===== src/rtl/uart_pkg.sv =====
// Shared definitions for the stdout UART transmitter.
//   tx_state_e  : serializer FSM states
//   START_BIT / STOP_BIT / DATA_BITS : 8N1 frame constants
//   CLK_DIV_MIN : smallest usable clocks-per-bit divisor
package uart_pkg;

    typedef enum logic [1:0] {
        IDLE  = 2'd0,
        START = 2'd1,
        DATA  = 2'd2,
        STOP  = 2'd3
    } tx_state_e;

    localparam logic START_BIT   = 1'b0;
    localparam logic STOP_BIT    = 1'b1;
    localparam int   DATA_BITS   = 8;
    localparam int   CLK_DIV_MIN = 2;

endpackage


===== src/rtl/byte_fifo.sv =====
// Synchronous byte FIFO with a registered occupancy count.
// Ports:
//   clk, reset  : clock, synchronous active-high reset (clears pointers/count)
//   push_i      : write request; accepted when not full, or when full with a
//                 same-cycle pop
//   data_i      : byte to write
//   pop_i       : read request; ignored when empty
//   data_o      : head byte (valid while empty_o is low)
//   count_o     : current occupancy, 0..DEPTH
//   full_o      : count_o == DEPTH
//   empty_o     : count_o == 0
module byte_fifo #(
    parameter int DEPTH = 8
) (
    input  logic                     clk,
    input  logic                     reset,
    input  logic                     push_i,
    input  logic [7:0]               data_i,
    input  logic                     pop_i,
    output logic [7:0]               data_o,
    output logic [$clog2(DEPTH):0]   count_o,
    output logic                     full_o,
    output logic                     empty_o
);

    localparam int AW = $clog2(DEPTH);

    logic [7:0]    mem_q [DEPTH];
    logic [AW-1:0] wr_ptr_q, wr_ptr_d;
    logic [AW-1:0] rd_ptr_q, rd_ptr_d;
    logic [AW:0]   count_q, count_d;
    logic          wr_ok;
    logic          rd_ok;

    assign full_o  = (count_q == (AW+1)'(DEPTH));
    assign empty_o = (count_q == '0);
    assign count_o = count_q;
    assign data_o  = mem_q[rd_ptr_q];

    // A pop frees a slot in the same cycle, so a full FIFO may still accept.
    assign rd_ok = pop_i && !empty_o;
    assign wr_ok = push_i && (!full_o || rd_ok) && !reset;

    always_comb begin
        wr_ptr_d = wr_ptr_q;
        rd_ptr_d = rd_ptr_q;
        count_d  = count_q;
        // DEPTH is a power of two, so pointer wrap is the natural overflow.
        if (wr_ok) wr_ptr_d = wr_ptr_q + 1'b1;
        if (rd_ok) rd_ptr_d = rd_ptr_q + 1'b1;
        case ({wr_ok, rd_ok})
            2'b10:   count_d = count_q + 1'b1;
            2'b01:   count_d = count_q - 1'b1;
            default: count_d = count_q;
        endcase
    end

    always_ff @(posedge clk) begin
        if (reset) begin
            wr_ptr_q <= '0;
            rd_ptr_q <= '0;
            count_q  <= '0;
        end else begin
            wr_ptr_q <= wr_ptr_d;
            rd_ptr_q <= rd_ptr_d;
            count_q  <= count_d;
        end
    end

    // Storage is data only; stale entries are never observed past the count.
    always_ff @(posedge clk) begin
        if (wr_ok) mem_q[wr_ptr_q] <= data_i;
    end

endmodule


===== src/rtl/stdout_uart_tx.sv =====
// Buffered 8N1 UART transmitter for a processor byte-output port.
// Ports:
//   clk, reset : clock, synchronous active-high reset
//   stdout     : byte from the processor output port
//   stdout_en  : one-cycle write strobe, one byte per high cycle
//   tx         : serial line, LSB first, idle high (registered)
//   stall      : FIFO holds FIFO_DEPTH bytes
//   busy       : frame on the line or bytes still buffered
//   overflow   : sticky, set when a write is dropped
//   level      : FIFO occupancy
module stdout_uart_tx
    import uart_pkg::*;
#(
    parameter int CLK_DIV    = 16,
    parameter int FIFO_DEPTH = 8
) (
    input  logic                          clk,
    input  logic                          reset,
    input  logic [7:0]                    stdout,
    input  logic                          stdout_en,
    output logic                          tx,
    output logic                          stall,
    output logic                          busy,
    output logic                          overflow,
    output logic [$clog2(FIFO_DEPTH):0]   level
);

    localparam int DIV    = (CLK_DIV < CLK_DIV_MIN) ? CLK_DIV_MIN : CLK_DIV;
    localparam int BAUD_W = 16;

    tx_state_e         state_q, state_d;
    logic [BAUD_W-1:0] baud_q, baud_d;
    logic [2:0]        bit_idx_q, bit_idx_d;
    logic [7:0]        shreg_q, shreg_d;
    logic              tx_q, tx_d;
    logic              overflow_q;

    logic       pop;
    logic [7:0] head;
    logic       fifo_full;
    logic       fifo_empty;
    logic       baud_done;
    logic       drop;

    byte_fifo #(
        .DEPTH (FIFO_DEPTH)
    ) u_fifo (
        .clk     (clk),
        .reset   (reset),
        .push_i  (stdout_en),
        .data_i  (stdout),
        .pop_i   (pop),
        .data_o  (head),
        .count_o (level),
        .full_o  (fifo_full),
        .empty_o (fifo_empty)
    );

    assign baud_done = (baud_q == BAUD_W'(DIV - 1));
    assign drop      = stdout_en && fifo_full && !pop;

    assign tx       = tx_q;
    assign stall    = fifo_full;
    assign busy     = (state_q != IDLE) || (level != '0);
    assign overflow = overflow_q;

    always_comb begin
        state_d   = state_q;
        baud_d    = baud_q;
        bit_idx_d = bit_idx_q;
        shreg_d   = shreg_q;
        tx_d      = tx_q;
        pop       = 1'b0;

        unique case (state_q)
            IDLE: begin
                tx_d = STOP_BIT;
                if (!fifo_empty) begin
                    pop     = 1'b1;
                    shreg_d = head;
                    state_d = START;
                    baud_d  = '0;
                    tx_d    = START_BIT;
                end
            end
            START: begin
                if (baud_done) begin
                    baud_d    = '0;
                    bit_idx_d = '0;
                    state_d   = DATA;
                    tx_d      = shreg_q[0];
                end else begin
                    baud_d = baud_q + 1'b1;
                end
            end
            DATA: begin
                if (baud_done) begin
                    baud_d = '0;
                    if (bit_idx_q == 3'(DATA_BITS - 1)) begin
                        state_d = STOP;
                        tx_d    = STOP_BIT;
                    end else begin
                        // Shift so the next bit to send is always at [0];
                        // drive it now since tx is registered.
                        bit_idx_d = bit_idx_q + 1'b1;
                        shreg_d   = shreg_q >> 1;
                        tx_d      = shreg_q[1];
                    end
                end else begin
                    baud_d = baud_q + 1'b1;
                end
            end
            STOP: begin
                if (baud_done) begin
                    baud_d = '0;
                    if (!fifo_empty) begin
                        // Back-to-back frame: no idle cycle between STOP and START.
                        pop     = 1'b1;
                        shreg_d = head;
                        state_d = START;
                        tx_d    = START_BIT;
                    end else begin
                        state_d = IDLE;
                        tx_d    = STOP_BIT;
                    end
                end else begin
                    baud_d = baud_q + 1'b1;
                end
            end
            default: begin
                state_d = IDLE;
                tx_d    = STOP_BIT;
            end
        endcase
    end

    always_ff @(posedge clk) begin
        if (reset) begin
            state_q    <= IDLE;
            baud_q     <= '0;
            bit_idx_q  <= '0;
            tx_q       <= STOP_BIT;
            overflow_q <= 1'b0;
        end else begin
            state_q   <= state_d;
            baud_q    <= baud_d;
            bit_idx_q <= bit_idx_d;
            tx_q      <= tx_d;
            if (drop) overflow_q <= 1'b1;
        end
    end

    always_ff @(posedge clk) begin
        shreg_q <= shreg_d;
    end

endmodule


===== config.mk =====
export PLATFORM = ihp-sg13g2
export DESIGN_NAME = stdout_uart_tx
export DESIGN_NICKNAME = d
export VERILOG_FILES = /design/src/rtl/uart_pkg.sv /design/src/rtl/byte_fifo.sv /design/src/rtl/stdout_uart_tx.sv
export SDC_FILE = /design/constraint.sdc
export NUM_CORES = 1
export LEC_CHECK = 0
export ABC_AREA = 1
export BUFFER_PORTS_ARGS = -buffer_cell sg13g2_buf_2
export CORE_UTILIZATION = 34
export CTS_CLUSTER_SIZE = 7
export DETAILED_ROUTE_END_ITERATION = 16
export GPL_TIMING_DRIVEN = 1
export PLACE_DENSITY = 0.51
export SLEW_MARGIN = 40
export SYNTH_ARGS = -nofsm -noshare
export SYNTH_HDL_FRONTEND = slang
export SYNTH_SLANG_ARGS = --single-unit
export TNS_END_PERCENT = 30

===== constraint.sdc =====
create_clock -name clk -period 1.63 [get_ports clk]
set_clock_uncertainty 0.2 [all_clocks]
set_input_delay 0.2445 -clock clk [delete_from_list [all_inputs] [get_ports clk]]
set_output_delay 0.2445 -clock clk [all_outputs]
set_load 0.1 [all_outputs]

# Word level (Yosys, flattened, before mapping)

Memories as Yosys holds them, arrays and structs flattened. A register that Yosys moved wholly into a read port is not among the register bits.
Index checks and enable logic that the tools add are counted.

$add $sub $neg: 6
Multiplexer cells: 33
Div/mod/pow operators: 0
Shifts and indexed selects: 0
Reduce and logical (&&, ||, !) cells: 23
Eq/ne operators: 14
Bitwise gates (word level): 0
Multiply operators: 0
Magnitude comparators: 0

Operator list:

| kind                                                                   | number |
|---|---|
| 16-bit two-way mux                                                     | 2 |
| 8-bit two-way mux                                                      | 4 |
| 16-bit case mux with 2 select lines                                    | 1 |
| 8-bit case mux with 3 select lines                                     | 1 |
| 16-bit by 1-bit adder with 16-bit output, second input constant        | 1 |
| 16-bit by 4-bit equality test with 1-bit output, second input constant | 1 |
| 3-bit two-way mux                                                      | 5 |
| 2-bit inequality test, second input constant                           | 6 |
| 1-bit two-way mux                                                      | 10 |
| 2-bit two-way mux                                                      | 5 |
| 3-bit by 1-bit adder with 3-bit output, second input constant          | 3 |
| 2-bit case mux with 4 select lines                                     | 1 |
| 4-bit case mux with 2 select lines                                     | 1 |
| 4-bit AND reduction                                                    | 2 |
| 2-bit equality test, second input constant                             | 3 |
| 3-bit case mux with 2 select lines                                     | 1 |
| 2-bit nonzero test                                                     | 3 |
| 1-bit logical AND                                                      | 5 |
| 5-bit AND reduction                                                    | 1 |
| 4-bit by 1-bit adder with 4-bit output, second input constant          | 1 |
| 2-bit by 1-bit equality test with 1-bit output, second input constant  | 2 |
| 4-bit equality test, second input constant                             | 1 |
| 1-bit zero test                                                        | 4 |
| 4-bit zero test                                                        | 1 |
| 10 further kinds                                                       | 11 |

Flip-flop bits (word level): 41
RAM bits: 64
Output and inout port bits: 8
Memories: 1
Bits in read-only memories: 0
Bits of input ports: 11
Bits in latches: 0
Word-level logic and storage cells: 86

Memories:

| memory       | depth | bits a word | rd ports | clocked after memory_dff | write ports | RTL line        | source |
|---|---|---|---|---|---|---|---|
| u_fifo.mem_q | 8     | 8           | 1        | 1                        | 1           | byte_fifo.sv:28 | `logic [7:0] mem_q [DEPTH];` |

# Longest topological paths before layout

Gate-level depths: netlist (run 1).

Word-level depth: 10
Depth in mapped cells: 15

# By module

Synthesis (run 1) repeated with hierarchy kept, for this count alone.

Cells, all modules: 661
Area total of the unflattened synthesis: 9,943.7 sq um

Modules (own cells, without submodules):

| module         | area an instance (sq um) | instances | cells each |
|---|---|---|---|
| byte_fifo      | 6,763.5                  | 1         | 432 |
| stdout_uart_tx | 3,180.2                  | 1         | 229 |

# Worst setup path before layout (run 1)

Ideal clock, no wire load.

Path type: register -> register
From: register u_fifo.count_q[0], in the netlist u_fifo.count_o[0]
To: memory u_fifo.mem_q[4][6]
Setup time: 0.127 ns
Data required time: 1.303 ns
Period minus slack after synthesis: 2.375 ns
Arrival: 2.048 ns
Cell stages (with the launch flop): 12
Path slack: -0.745 ns
Cells stage by stage: dfrbpq_1 nor3_1 inv_1 nor2_1 nand2_1 nand2_2 inv_2 nand3_1 buf_2 buf_4 nand2_1 o21ai_1

RTL lines:

| what                                    | RTL line             | source |
|---|---|---|
| start: declaration                      | byte_fifo.sv:31      | `logic [AW:0] count_q, count_d;` |
| start signal: assignment                | byte_fifo.sv:66      | `count_q <= count_d;` |
| 4-bit equality test                     | byte_fifo.sv:35      | `assign full_o = (count_q == (AW+1)'(DEPTH));` |
| via stall                               | stdout_uart_tx.sv:22 | `output logic stall,` |
| 1-bit zero test                         | byte_fifo.sv:42      | `assign wr_ok = push_i && (!full_o \|\| rd_ok) && !reset;` |
| 1-bit logical OR                        | byte_fifo.sv:42      |  |
| 1-bit logical AND (2 in series)         | byte_fifo.sv:42      |  |
| 1-bit two-way mux                       | byte_fifo.sv:72      | `if (wr_ok) mem_q[wr_ptr_q] <= data_i;` |
| 1-bit two-way mux (implied by the code) | byte_fifo.sv:72      |  |
| end: declaration                        | byte_fifo.sv:28      |  |

The timed path passes the listed nets, and every way through them passes these cells.

# Final worst setup path (run 1)

From: register baud_q[0]
To: register baud_q[15]

Word-level cells in the longest chain between the ends: 3

Ends and longest elaborated chain:

| what                                                                                                        | RTL line                                                          | source |
|---|---|---|
| start: declaration                                                                                          | stdout_uart_tx.sv:32                                              | `logic [BAUD_W-1:0] baud_q, baud_d;` |
| start signal: assignment                                                                                    | stdout_uart_tx.sv:146                                             | `baud_q <= baud_d;` |
| 16-bit by 1-bit adder with 16-bit output or 16-bit by 4-bit equality test with 1-bit output (tied branches) | -                                                                 |  |
| 16-bit two-way mux (*)                                                                                      | stdout_uart_tx.sv:87, stdout_uart_tx.sv:97, stdout_uart_tx.sv:114 |  |
| 16-bit case mux with 2 select lines (*)                                                                     | stdout_uart_tx.sv:75                                              | `unique case (state_q)` |

Every way passes the cells marked *; elsewhere a longest branch is shown, timed or not.
A chain may end at the register's enable or synchronous reset.

==> results of run 1 <==
[placed cells by master (no fill, tap or decap), drive strengths merged]
cell type and count:
and3 2, o21ai 97, nor3 17, dfrbpq 108, nor2 40, a221oi 6, nand3 43, nand2 112
a21oi 47, xor2 1, mux2 3, a22oi 7, a21o 3, nand2b 26, and4 1, tiehi 108
nand4 1, dlygate4sd3 3, nor2b 7, buf 149, xnor2 5, inv 74
[sequential cells by signal, summed over array words and instances (netlist names), named ones only]
register         cells
bit_idx_q            3
baud_q              16
tx                   1
u_fifo.count_o       4
overflow             1
u_fifo.wr_ptr_q      3
u_fifo.mem_q        64
state_q              2
shreg_q              8
u_fifo.rd_ptr_q      3
[where the power goes]
| group | total (mW) | switching, mW | internal (mW) |
|---|---|---|---|
| logic | 2.26 | 1.40 | 0.865 |
| clock network | 2.34 | 0.790 | 1.55 |
| registers | 4.45 | 0.181 | 4.27 |
[routing by layer]
layer | global-route usage | vias to the layer above | share of wire
Metal1 | - | 2498 | -
Metal2 | 0.133 | 1988 | 0.51
Metal3 | 0.100 | 69 | 0.46
Metal4 | 0.00150 | 0 | 0.026
Metal5 | 0 | - | 0
[cell type report]
type / count / area [um2] / area share
Timing Repair Buffer: 124 / 1260 / 0.101
Sequential cell: 108 / 5300 / 0.424
Inverter: 70 / 403 / 0.0322
Tie cell: 108 / 784 / 0.0627
Multi-Input combinational cell: 418 / 3900 / 0.312
Clock inverter: 4 / 21.8 / 0.00174
Clock buffer: 28 / 829 / 0.0664
[what timing repair did]
action                                 in CTS  in global routing
resized for setup                          13                 57
endpoints found under the hold margin       4                  0
hold buffers                                3                  0
setup endpoints to repair                  44                 87
setup buffers                               5                 12
pin swaps                                   1                 13
[worst max path at each step]
stage,to,startpoint,cells after the start,slack (ns)
6_report,baud_q[15],baud_q[0],15,-0.08
5_1_grt,u_fifo.mem_q[1][0],baud_q[0],11,-0.17
4_1_cts,u_fifo.mem_q[1][0],baud_q[1],11,-0.02
3_5_place_dp,u_fifo.mem_q[0][6],baud_q[13],12,-0.03
3_3_place_gp,u_fifo.mem_q[0][6],baud_q[13],12,-0.01
2_1_floorplan,u_fifo.wr_ptr_q[2],u_fifo.count_o[2],10,-0.14
[worst register-to-register path: cells and delay by family, from the launching register on]
| kind | cells | stage delay, ns |
|---|---|---|
| DFF | 1 | 0.19 |
| and+or+nand+nor | 14 | 1.08 |
| buffers and inverters | 1 | 0.11 |
[cell families after synthesis]
kind of cell / Yosys count / share of synthesized area
compound gates: 160 / 0.155
buf+inv: 101 / 0.0709
xor+xnor: 6 / 0.00895
other cells: 1 / 0.000746
simple gates: 249 / 0.215
flops: 108 / 0.544
mux: 3 / 0.00560
[per-stage QoR]
step           setup WS [ns]  power (mW)   util  instances
2_1_floorplan         -0.141        5.92      -        735
3_3_place_gp         -0.0110        6.56  0.397        808
3_5_place_dp         -0.0271        6.59  0.397        808
4_1_cts              -0.0233        9.02  0.433        848
5_1_grt               -0.170        9.51  0.446        860
6_report             -0.0766        9.05  0.446        860
==> results.md, run 1 <==
* Status: finished with violations
* Violated checks: fanout limit, setup timing
* Post-route ant nets at 0
* Die Span X at 204 um
* Nets at 858
* HP Class: input pin to flop
* Ant diodes at 0
* Synth area leaders: dfrbpq_1 (54%), o21ai_1 (9.0%), nand2_1 (7.5%)
* Total power per unit cell area at 724 nW/um2
* Worst rel slew slack at 0.909
* CTS tree: built
* Cell Area, Placed at 11100 um2
* Required time worst endpoint at 1.61 ns
* DP Wirelength at approximately 13000 um
* Die area at 41700 um2
* Tcrit/Tclk final at 1.05
* Largest area contributor in the netlist: dfrbpq_1
* WHS Endpoint: u_fifo.mem_q[7][3]
* WL final at about 17000 um
* H-Tree Depth at 4
* Worst VDD drop at 25.7 mV
* Start of the worst register-to-register path: baud_q[0]
* Pleak at 1030 nW
* Layout cell share with drive strength beyond 1 at 0.167
* Later-pin clock latency in the skew report at roughly 0.30 ns
* Setup CP Type: flop to flop
* IO Pins at 19
* Post-Syn Area per Cell at 15.5 um2
* Final Hold Violating Endpoints at 0
* Placement Rows at 44
* Metal2 Wirelength at 8860 um
* Initial DRT Pass Iterations at 4
* Maxcap violations at 0
* CP bufs+invs at 1
* Setup TNS at -0.297 ns
* Initial antenna violation count at 0
* Post-DR vias/cell at between 5 and 6
* FF-to-FF End: baud_q[15]
* Worst Path Max Fanout at 4
* Initial drt markers at 226
* CP delay by family, top: simple AND/OR/NAND/NOR gates
* Routability Congestion at 0.460
* Synth warn at 1
* Chip height at 204 um
* Cell count after synthesis at 628
* # Taps at 0
* FF-to-FF path depth at 15
* Worst hold path startpoint: stdout[3]
* WL Metal3 at 8010 um
* Most frequent CP cell: nand2_2
* # fillers at 1754
* Fmax at 0.586 GHz
* Final hold slack at about 0.047 ns
* Tightest Pin Transition at ~0.23 ns
* Clk buf depth at 2
* CP Launch Type: flop
* Drc violations at 0
* Largest net degree at the start of global routing at 17
* GR Overflow Total at 0
* Synth Flop Type: dfrbpq_1
* Sequential area share after synthesis at 0.544
* # setup viols final at 11
* Area delta synth->final at 28.4%
* Post-route setup slack at -0.0766 ns
* WL Metal4 at 442 um
* Crit path max-delay cell type: dfrbpq_2
* Netlist cell types at 30
* Top-area cell type share of the netlist area at 0.544
* Critical Path, Cell by Cell: nand2_2 -> nor3_2 -> buf_1 -> nand2_2 -> nor2_2 -> nand2_2 -> nor2b_2 -> nand2_2 -> nor2_2 -> nand3_1 -> nor3_2 -> nand2_2 -> nor2b_2 -> nor2b_2 -> nor3_2
* Initial Util at 0.347
* Total CTS buffers at 17
* CP arrival at around 1.7 ns
* Core area at 28000 um2
* R2R Setup Slk at -0.08 ns
* Worst path max stage delay at 0.19 ns
* Fin. max-slew vios at 0
* Tmin final at roughly 1.7 ns
* Number of global-route vias before repair at around 4700
* WHS Path Cells at 3
* Max-fanout violation count at 1
* Clock Tree Root: buf_8
* Total track usage at 0.0578
* Clock transition at the registers of the reported paths at 0.03 ns
* Area of the mapped netlist at 9730 um2
* Commonest cells post-synth: dfrbpq_1 (108), nand2_1 (100), o21ai_1 (97)
* Count of input and output buffers at 18
* Most common cell in the netlist: dfrbpq_1
* Vias post-DR at 4555
* Fin area at 12500 um2
* First-pass GRT wire length at 27700 um
* Flops & latches, synth at 108
* Routed WL per cell at 20.1 um
* CP Capture Type: flop
* CTS sink count at 108
* RSZ-0062 raised after global routing: true
No activity file was read; power rests on OpenSTA's default activity.
==> run 2, diff against run 1 <==
--- a/config.mk
+++ b/config.mk
@@ -7,11 +7,11 @@
 export LEC_CHECK = 0
 export ABC_AREA = 1
 export BUFFER_PORTS_ARGS = -buffer_cell sg13g2_buf_2
-export CORE_UTILIZATION = 34
+export CORE_UTILIZATION = 55
 export CTS_CLUSTER_SIZE = 7
 export DETAILED_ROUTE_END_ITERATION = 16
 export GPL_TIMING_DRIVEN = 1
-export PLACE_DENSITY = 0.51
+export PLACE_DENSITY = 0.77
 export SLEW_MARGIN = 40
 export SYNTH_ARGS = -nofsm -noshare
 export SYNTH_HDL_FRONTEND = slang
==> run 2 against run 1 <==
Effect of this change:
- the run still ends with fanout limit, setup timing unresolved
- sequential cell count unchanged
- sequential share of layout area increased by 1.3 points
- cell area is 3.0% lower
- non-clock buffer count shrank 5
- critical path depth decreased by 1
- die area fell by 32%
- first-iteration DRC count fell by 4.4%
- combinational power is essentially flat
- power shrank 9.1%
- clock power down 37%
- critical path type unchanged
- highest routed layer is now Metal5
==> results.md, run 2 (synthesized netlist as in run 1, its figures left out) <==
* WHS Path Cells at 3 (unchanged)
* Clk buf depth at 2 (unchanged)
* CP bufs+invs at 5 (+4)
* First-pass GRT wire length at 27600 um (-0.23%)
* Crit path max-delay cell type: dfrbpq_2
* Pleak at 373 nW (-64%)
* Cell Area, Placed at 10900 um2 (-2.3%)
* Post-route ant nets at 0 (unchanged)
* Initial antenna violation count at 0 (unchanged)
* Global routing's busiest layer: Metal2
* Worst Path Max Fanout at 6 (+2)
* Most frequent CP cell: nand2_2
* Critical Path, Cell by Cell: inv_1 -> nor3_2 -> buf_1 -> nand3_1 -> nand2_2 -> nand2_2 -> nand2_2 -> nand2_2 -> buf_8 -> buf_8 -> xnor2_1 -> buf_2 -> o21ai_1 -> a21oi_1
* Nets at 853 (-0.58%)
* Total CTS buffers at 17 (unchanged)
* Metal4 GRT Util at 0.00194 (+0.000443)
* Tcrit/Tclk final at 1.04 (-0.00676)
* Clk network pwr share at 0.180 (-0.079)
* Die area at 28200 um2 (-32%)
* Layout cell share with drive strength beyond 1 at 0.163 (-0.00487)
* CTS tree: built
* Post-route setup slack at -0.0656 ns (+0.0110 ns)
* FF-to-FF End: u_fifo.count_o[0]
* Initial DRT Pass Iterations at 4 (unchanged)
* Drc violations at 0 (unchanged)
* Status: finished with violations
* Largest regs: u_fifo.mem_q: 64 flops, baud_q: 16 flops, shreg_q: 8 flops
* Fin area at 12100 um2 (-3.0%)
* Total power at 8.23 mW (-9.1%)
* Maxcap violations at 0 (unchanged)
* HP Class: input pin to flop
* DP Wirelength at 12900 um (-1.1%)
* Total track usage at 0.0840 (+0.0262)
* Post-DR vias/cell at 5.56 (+4.9%)
* Most frequent cells in the layout: tiehi (108), dfrbpq_1 (99), o21ai_1 (97)
* Number of global-route vias before repair at 4522 (-3.6%)
* Violated checks: fanout limit, setup timing
* Count of input and output buffers at 18 (unchanged)
* CTS sink count at 108 (unchanged)
* Metal3 usage at 0.128 (+0.0276)
* Core area at 17000 um2 (-39%)
* Die Span X at 168 um (-18%)
* # fillers at 818 (-53%)
* Area delta synth->final at 24.6%
* Initial drt markers at 216 (-4.4%)
* Final Hold Violating Endpoints at 0 (unchanged)
* Internal at 5.91 mW (-12%)
* Clock transition at the registers of the reported paths at 0.04 ns (about the same)
* # Taps at 0 (unchanged)
* WHS Endpoint: u_fifo.mem_q[7][5]
* Tmin final at 1.70 ns (-0.0110 ns)
* Global-route track usage on Metal2 at 0.217 (+0.0840)
* Worst path max stage delay at 0.20 ns (about the same)
* Ant diodes at 0 (unchanged)
* Flop pwr share at 0.541 (+0.050)
* Max FFs per register at 64 (unchanged)
* CP Launch Type: flop
* Start of the worst register-to-register path: baud_q[3]
* Initial Util at 0.571 (+0.224)
* Top reg by flops: u_fifo.mem_q
* Fin. max-slew vios at 0 (unchanged)
* Sw frac at 0.281 (+0.0196)
* Most common cell after layout, fill and taps aside: tiehi
* CP Capture Type: flop
* # setup viols final at 62 (+51)
* Setup CP Type: flop to flop
* Required time worst endpoint at 1.65 ns (+0.04 ns)
* Routed WL per cell at 21.1 um (+5.0%)
* RSZ-0062 raised after global routing: true
* Largest net degree at the start of global routing at 17 (unchanged)
* H-Tree Depth at 4 (unchanged)
* Clock Tree Root: buf_4
* Fmax at 0.590 GHz (+0.65%)
* R2R Setup Slk at -0.07 ns (about the same)
* Worst VDD drop at 13.3 mV (-48%)
* Chip height at 168 um (-18%)
* Worst hold path startpoint: stdout[5]
* Total power per unit cell area at 679 nW/um2 (-6.3%)
* CP arrival at 1.71 ns (+0.03 ns)
* Placement Rows at 34 (-23%)
* Vias post-DR at 4751 (+4.3%)
* Max-fanout violation count at 1 (unchanged)
* Worst rel slew slack at 0.897 (-0.0120)
* WL final at 18100 um (+4.4%)
* Later-pin clock latency in the skew report at 0.34 ns (+0.04 ns)
* Logic pwr share at 0.279 (+0.029)
* Tightest Pin Transition at 0.258 ns (+0.0302 ns)
* GR Overflow Total at 0 (unchanged)
* CP delay by family, top: simple AND/OR/NAND/NOR gates
* FF-to-FF path depth at 14 (-1)
* Routability Congestion at 0.456 (-0.78%)
* IO Pins at 19 (unchanged)
* Switching power at 2.31 mW (-2.3%)
-- run 2: cell types whose count changed in the layout (fill, tap and decap cells not counted), moves of 3 or more --
cell,delta
nor3_2,+3
buf_2,-5
buf_16,-17
nand2_1,+6
nor3_1,-3
nand2_2,-6
buf_8,+19
-- run 2: per-stage QoR --
| step | TNS (ns) | utilization | std cells | worst slack (ns) | hold WS [ns] |
|---|---|---|---|---|---|
| 6_report | -1.89 | 0.712 | 855 | -0.0656 | 0.0148 |
| 5_1_grt | -11.05 | 0.712 | 855 | -0.197 | 0.0141 |
| 4_1_cts | -0.0588 | 0.681 | 830 | -0.0387 | -0.114 |
| 3_5_place_dp | -2.89 | 0.639 | 781 | -0.104 | 0.0804 |
| 3_3_place_gp | -0.356 | 0.639 | 781 | -0.0537 | 0.0730 |
| 2_1_floorplan | -7.28 | - | 735 | -0.141 | 0.0572 |
-- run 2: repair_timing --
| item | 4_1_cts | 5_1_grt |
|---|---|---|
| cloned | 0 | 0 |
| endpoints found under the hold margin | 6 | 5 |
| hold buffers | 2 | 2 |
| setup buffers | 15 | 26 |
| pin swaps | 7 | 8 |
| setup endpoints to repair | 63 | 89 |
| gates resized for setup | 16 | 62 |
-- run 2: worst min-delay path: stages --
cell	delay (ns)
buf_2	0.05
inv_1	0.12
a21oi_2	0.08
-- run 2: cell type report --
class	count	area [um2]	share of cell area
tie	108	784	0.0647
sequential	108	5310	0.438
timing repair buffer	119	1230	0.102
inverter	70	408	0.0337
clock inverter	4	21.8	0.00180
multi-input combinational	418	3900	0.321
clock buffer	28	472	0.0389
-- run 2: worst max path at each step --
stage | cells after the start | start | end
detailed placement | 12 | baud_q[7] | u_fifo.mem_q[4][6]
global placement | 12 | baud_q[15] | u_fifo.mem_q[4][7]
finish | 14 | baud_q[3] | u_fifo.count_o[0]
floorplan | 10 | u_fifo.count_o[2] | u_fifo.wr_ptr_q[2]
global route | 16 | baud_q[0] | u_fifo.count_o[3]
CTS | 13 | baud_q[1] | baud_q[15]
-- run 2: per-layer routing --
metal   up-vias  wire length, um
Metal1     2491                -
Metal3      139             7270
Metal5        -                6
Metal4        2              851
Metal2     2119             9940
-- run 2: power groups by stage --
stage                     combinational (mW)  clock, mW  sequential [mW]
after CTS                               2.07       1.51             4.44
after floorplan                         1.33          0             4.58
after global placement                  1.92          0             4.46
after global routing                    2.52       1.60             4.49
after detailed placement                1.98          0             4.48
final                                   2.29       1.48             4.45
